### src/rtl/toggle_hs_pkg.sv
// Shared definitions for the two-phase toggle handshake (sender and receiver sides).
package toggle_hs_pkg;

   typedef enum logic {
      IDLE = 1'b0,
      HOLD = 1'b1
   } rx_state_t;

   localparam int unsigned SYNC_STAGES_DEF = 2;
   localparam int unsigned CNT_W_DEF       = 16;

   // Toggle parity both ends come out of reset with.
   localparam logic TGL_RST = 1'b0;

endpackage : toggle_hs_pkg

### src/rtl/toggle_sync_edge.sv
// Synchronises a toggle into the clk domain and flags each level change for one cycle.
module toggle_sync_edge
   import toggle_hs_pkg::*;
#(
   parameter int unsigned SYNC_STAGES = SYNC_STAGES_DEF
) (
   input  logic clk,
   input  logic reset,
   input  logic req_tgl,
   output logic evt_c
);

   logic [SYNC_STAGES-1:0] sync_q;
   logic                   req_s;
   logic                   req_prev;

   always_ff @(posedge clk or posedge reset) begin
      if (reset) begin
         sync_q   <= {SYNC_STAGES{TGL_RST}};
         req_prev <= TGL_RST;
      end else begin
         sync_q   <= {sync_q[SYNC_STAGES-2:0], req_tgl};
         req_prev <= req_s;
      end
   end

   assign req_s = sync_q[SYNC_STAGES-1];
   assign evt_c = req_s ^ req_prev;

endmodule : toggle_sync_edge

### src/rtl/toggle_handshake_rx.sv
// Receive end of a two-phase toggle handshake: one captured word per req_tgl flip,
// handed to a valid/ready consumer, each acceptance answered by an ack_tgl flip.
module toggle_handshake_rx
   import toggle_hs_pkg::*;
#(
   parameter int unsigned DATA_W      = 8,
   parameter int unsigned SYNC_STAGES = SYNC_STAGES_DEF,
   parameter int unsigned CNT_W       = CNT_W_DEF
) (
   input  logic              clk,
   input  logic              reset,
   input  logic              req_tgl,
   input  logic [DATA_W-1:0] req_data,
   output logic [DATA_W-1:0] dout,
   output logic              dout_valid,
   input  logic              dout_ready,
   output logic              ack_tgl,
   output logic              err_ovr,
   input  logic              err_clr,
   output logic [CNT_W-1:0]  xfer_cnt,
   output logic [CNT_W-1:0]  ovr_cnt
);

   rx_state_t state;
   logic      evt;
   logic      accept_c;
   logic      ovr_c;

   toggle_sync_edge #(
      .SYNC_STAGES (SYNC_STAGES)
   ) u_sync (
      .clk     (clk),
      .reset   (reset),
      .req_tgl (req_tgl),
      .evt_c   (evt)
   );

   assign accept_c = dout_valid & dout_ready;
   // A new flip while the held word is still unconsumed drops the new word.
   assign ovr_c    = (state == HOLD) & evt & ~accept_c;

   // Handshake FSM with the data register and ack flop it owns.
   always_ff @(posedge clk or posedge reset) begin
      if (reset) begin
         state      <= IDLE;
         dout       <= '0;
         dout_valid <= 1'b0;
         ack_tgl    <= TGL_RST;
      end else begin
         case (state)
            IDLE: begin
               if (evt) begin
                  dout       <= req_data;
                  dout_valid <= 1'b1;
                  state      <= HOLD;
               end
            end
            HOLD: begin
               if (accept_c) begin
                  ack_tgl <= ~ack_tgl;
                  if (evt) begin
                     dout <= req_data;
                  end else begin
                     dout_valid <= 1'b0;
                     state      <= IDLE;
                  end
               end
            end
            default: begin
               dout_valid <= 1'b0;
               state      <= IDLE;
            end
         endcase
      end
   end

   // Transfer statistics and the sticky overrun flag; a same-cycle set beats clear.
   always_ff @(posedge clk or posedge reset) begin
      if (reset) begin
         xfer_cnt <= '0;
         ovr_cnt  <= '0;
         err_ovr  <= 1'b0;
      end else begin
         if (accept_c) begin
            xfer_cnt <= xfer_cnt + CNT_W'(1);
         end
         if (ovr_c && (ovr_cnt != {CNT_W{1'b1}})) begin
            ovr_cnt <= ovr_cnt + CNT_W'(1);
         end
         if (ovr_c) begin
            err_ovr <= 1'b1;
         end else if (err_clr) begin
            err_ovr <= 1'b0;
         end
      end
   end

endmodule : toggle_handshake_rx

### config.mk
export PLATFORM = asap7
export DESIGN_NAME = toggle_handshake_rx
export DESIGN_NICKNAME = d
export VERILOG_FILES = /design/src/rtl/toggle_hs_pkg.sv /design/src/rtl/toggle_sync_edge.sv /design/src/rtl/toggle_handshake_rx.sv
export SDC_FILE = /design/constraint.sdc
export NUM_CORES = 1
export LEC_CHECK = 0
export ABC_AREA = 1
export BUFFER_PORTS_ARGS = -buffer_cell BUFx2_ASAP7_75t_R
export CORE_UTILIZATION = 55
export CORNER = TC
export DETAILED_ROUTE_END_ITERATION = 7
export PLACE_DENSITY = 0.92
export SYNTH_ARGS = -nofsm -noshare
export SYNTH_HDL_FRONTEND = slang
export SYNTH_SLANG_ARGS = --single-unit
### constraint.sdc
# times in ps, capacitances in fF
create_clock -name clk -period 322 [get_ports clk]
set_input_delay 32.2 -clock clk [delete_from_list [all_inputs] [get_ports clk]]
set_output_delay 32.2 -clock clk [all_outputs]
set_load 1 [all_outputs]
==> impl_metrics.tcl <==
set metrics [dict create \
    syn-instance-count 283 \
    tritoncts "built" \
    die_w_microns 10.48 \
    skew_ps 6.130 \
    synth_compound_gate_area_share_pct 9.248 \
    final.setup.tns_ps 0 \
    pin_count 56 \
    drt-initial-drc-count 56 \
    coreArea_sq_um 70.51 \
    yosys.area_share.adder_pct 0 \
    synthesis.area_sq_um 39.57 \
    worst_pin_slew_ps 201.3 \
    cp-startpoint "ovr_cnt[1]" \
    r2r_end "ovr_cnt[14]" \
    drv_slew 0 \
    clk_pin_slew_ps 44 \
    yosysWarnings 1 \
    syn_avg_cell_area_sq_um 0.1398 \
    antenna_cells 0 \
    synth_comb_area_leader "simple AND/OR/NAND/NOR gates" \
    period_minus_slack_ps 280.6 \
    grt.total_usage_pct 7.631 \
    num_vias 2596 \
    portBuffers 55 \
    first_pass_iters 3 \
    cts_root_buf "BUFx2" \
    grt_max_degree 48 \
    via_per_inst 5.643 \
    clkLatencyLatePin_ps 56 \
    r2r.worst_path.cells 7 \
    ys_ff_latch 47 \
    die_height_microns 10.48 \
    reg2reg_slack_ps 41 \
    start_util_pct 56.12 \
    cp_max_fo 11 \
    status "complete, no violations" \
    drive_gt1_share_pct 30.40 \
    grt_overflow 0 \
    numCtsBuffers 5 \
    cp-end-kind "flop" \
    grt_pass1_vias 2609 \
    rr_startpoint "ovr_cnt[1]" \
    wl_per_cell_microns 1.476 \
    wl_microns 679 \
    p_per_area_nw_per_um2 13120 \
    worstHoldPathType "primary input to flop" \
    maxCapViolations 0 \
    fmax_mhz 3564 \
    setup_viol 0 \
    post_cts.repair.setup_buffers 0 \
    finalCritPeriodShare_pct 87.13 \
    crit_type "flop to flop" \
    dieArea_sq_um 109.9 \
    hpwl_microns 545 \
    rsz0062_at_grt "no" \
    synth_cell_types 25 \
    synth-simple-area-share_pct 28.70 \
    htree_levels 2 \
    place_congestion 0.5369 \
    drc 0 \
    endpoint "ovr_cnt[14]" \
    ys_seq_area_share_pct 45.03 \
    synth_xor_xnor_area_share_pct 9.396 \
    antenna_left 0 \
    whs_ps 2.238 \
    start_kind "flop" \
    p_leak_nw 33.08 \
    peakVddDrop_mv 3.036 \
    required_ps 359 \
    grt_pass1_wl_microns 1114 \
    hold_depth 3 \
    cts_buffer_depth 2 \
    nets 410 \
    slew_headroom_pct 37.09 \
    syn_to_final_growth_pct 22.66 \
    arrival_ps 318 \
    cts.sinks 47 \
    rows 31 \
    hold_viol_final 0 \
]
## critical path: stages, from the launching register on
cell,delay (ps)
DFFASRHQNx1,87
NOR2x2,30
NAND2x2,30
NOR2x2,24
AOI21x1,14
BUFx3,35
INVx2,22
OAI21x1,16
## cells in the mapped netlist, drive strengths merged
master,n,area [sq um]
AND2,9,0.9040
OAI21,11,1.283
AOI21,8,0.9331
INV,58,2.610
DFFASRHQN,47,17.82
NOR3,3,0.4811
TIEHI,1,0.04374
OR3,1,0.08748
OA21,3,0.3062
XNOR2,1,0.1604
XOR2,22,3.558
NOR2,48,4.607
NAND2,37,3.470
AO21,13,1.137
BUF,3,0.3645
NAND3,3,0.4811
AND4,1,0.1021
AND3,14,1.225
## placed cells by master (no fill, tap or decap), types with 3 or more instances in the layout
cell         netlist  final
AND2x2             7      7
NOR3x1             3      3
NAND3x1            3      3
XOR2x2            20     20
OAI21x1           11     11
AO21x1            13     13
INVx2              3      4
NOR2x2             7      7
TIEHIx1            1     47
NAND2x1           33     33
BUFx2              1     67
DFFASRHQNx1       47     47
OA21x2             3      3
INVx1             54     53
NOR2x1            41     41
AND3x1            14     14
AOI21x1            8      8
NAND2x2            4      4
## power by group
part | switching, mW | internal [mW] | leakage, nW
clock | 0.0548 | 0.0382 | 0.921
sequential | 0.0465 | 0.216 | 8.06
combinational | 0.152 | 0.129 | 24.1
total | 0.254 | 0.383 | 33.1
## how the worst min path moves through the flow
stage / to / startpoint
after floorplan: u_sync.sync_q[0] / req_tgl
after global placement: u_sync.sync_q[0] / req_tgl
after detailed placement: u_sync.sync_q[0] / req_tgl
after CTS: dout[2] / req_data[2]
after global routing: u_sync.sync_q[0] / req_tgl
final: dout[0] / req_data[0]
## state kept, by name (all words and copies together) (netlist names)
register         count
ack_tgl              1
dout                 8
dout_valid           1
err_ovr              1
ovr_cnt             16
state                1
u_sync.req_prev      1
u_sync.sync_q        2
xfer_cnt            16
## cells by family after synthesis
kind of cell | count (synthesis)
and+or+nand+nor | 116
buffers and inverters | 61
DFF | 47
AOI/OAI and AO/OA | 35
xor gates and xnor gates | 23
other | 1
## final cells by class
class / instances / area, sq um
clock buffer: 7 / 0.7144
clock inverter: 1 / 0.08748
fill: 382 / 21.97
inverter: 58 / 2.624
multi-input combinational: 174 / 18.74
sequential: 47 / 17.82
tap: 62 / 1.808
tie: 47 / 2.056
timing repair buffer: 64 / 4.695
## stage by stage
step	util (%)	total power [mW]	setup slack, ps	cell area, sq um	std cells
after detailed placement	66.98	0.5491	47.93	47.22	445
after global routing	68.84	0.6606	32.33	48.54	460
after global placement	66.98	0.5435	54.74	47.22	445
after floorplan	-	0.4761	71.55	41.58	329
after CTS	68.53	0.6391	41.82	48.32	457
final	68.84	0.6368	41.45	48.54	460
## metal layers
layer	part of all wire (%)	GRT usage, %	vias to the layer above	wire [microns]
M1	-	-	1021	-
M4	10	2.755	35	69
M7	0	0	-	0
M6	0	0	0	0
M2	32	15.65	1401	220
M5	3.7	2.333	0	25
M3	54	16.44	139	364
## repair_timing
item	CTS	global route
gates resized for setup	0	0
hold buffers	4	3
endpoints found under the hold margin	2	3
No activity file was read; power rests on OpenSTA's default activity.
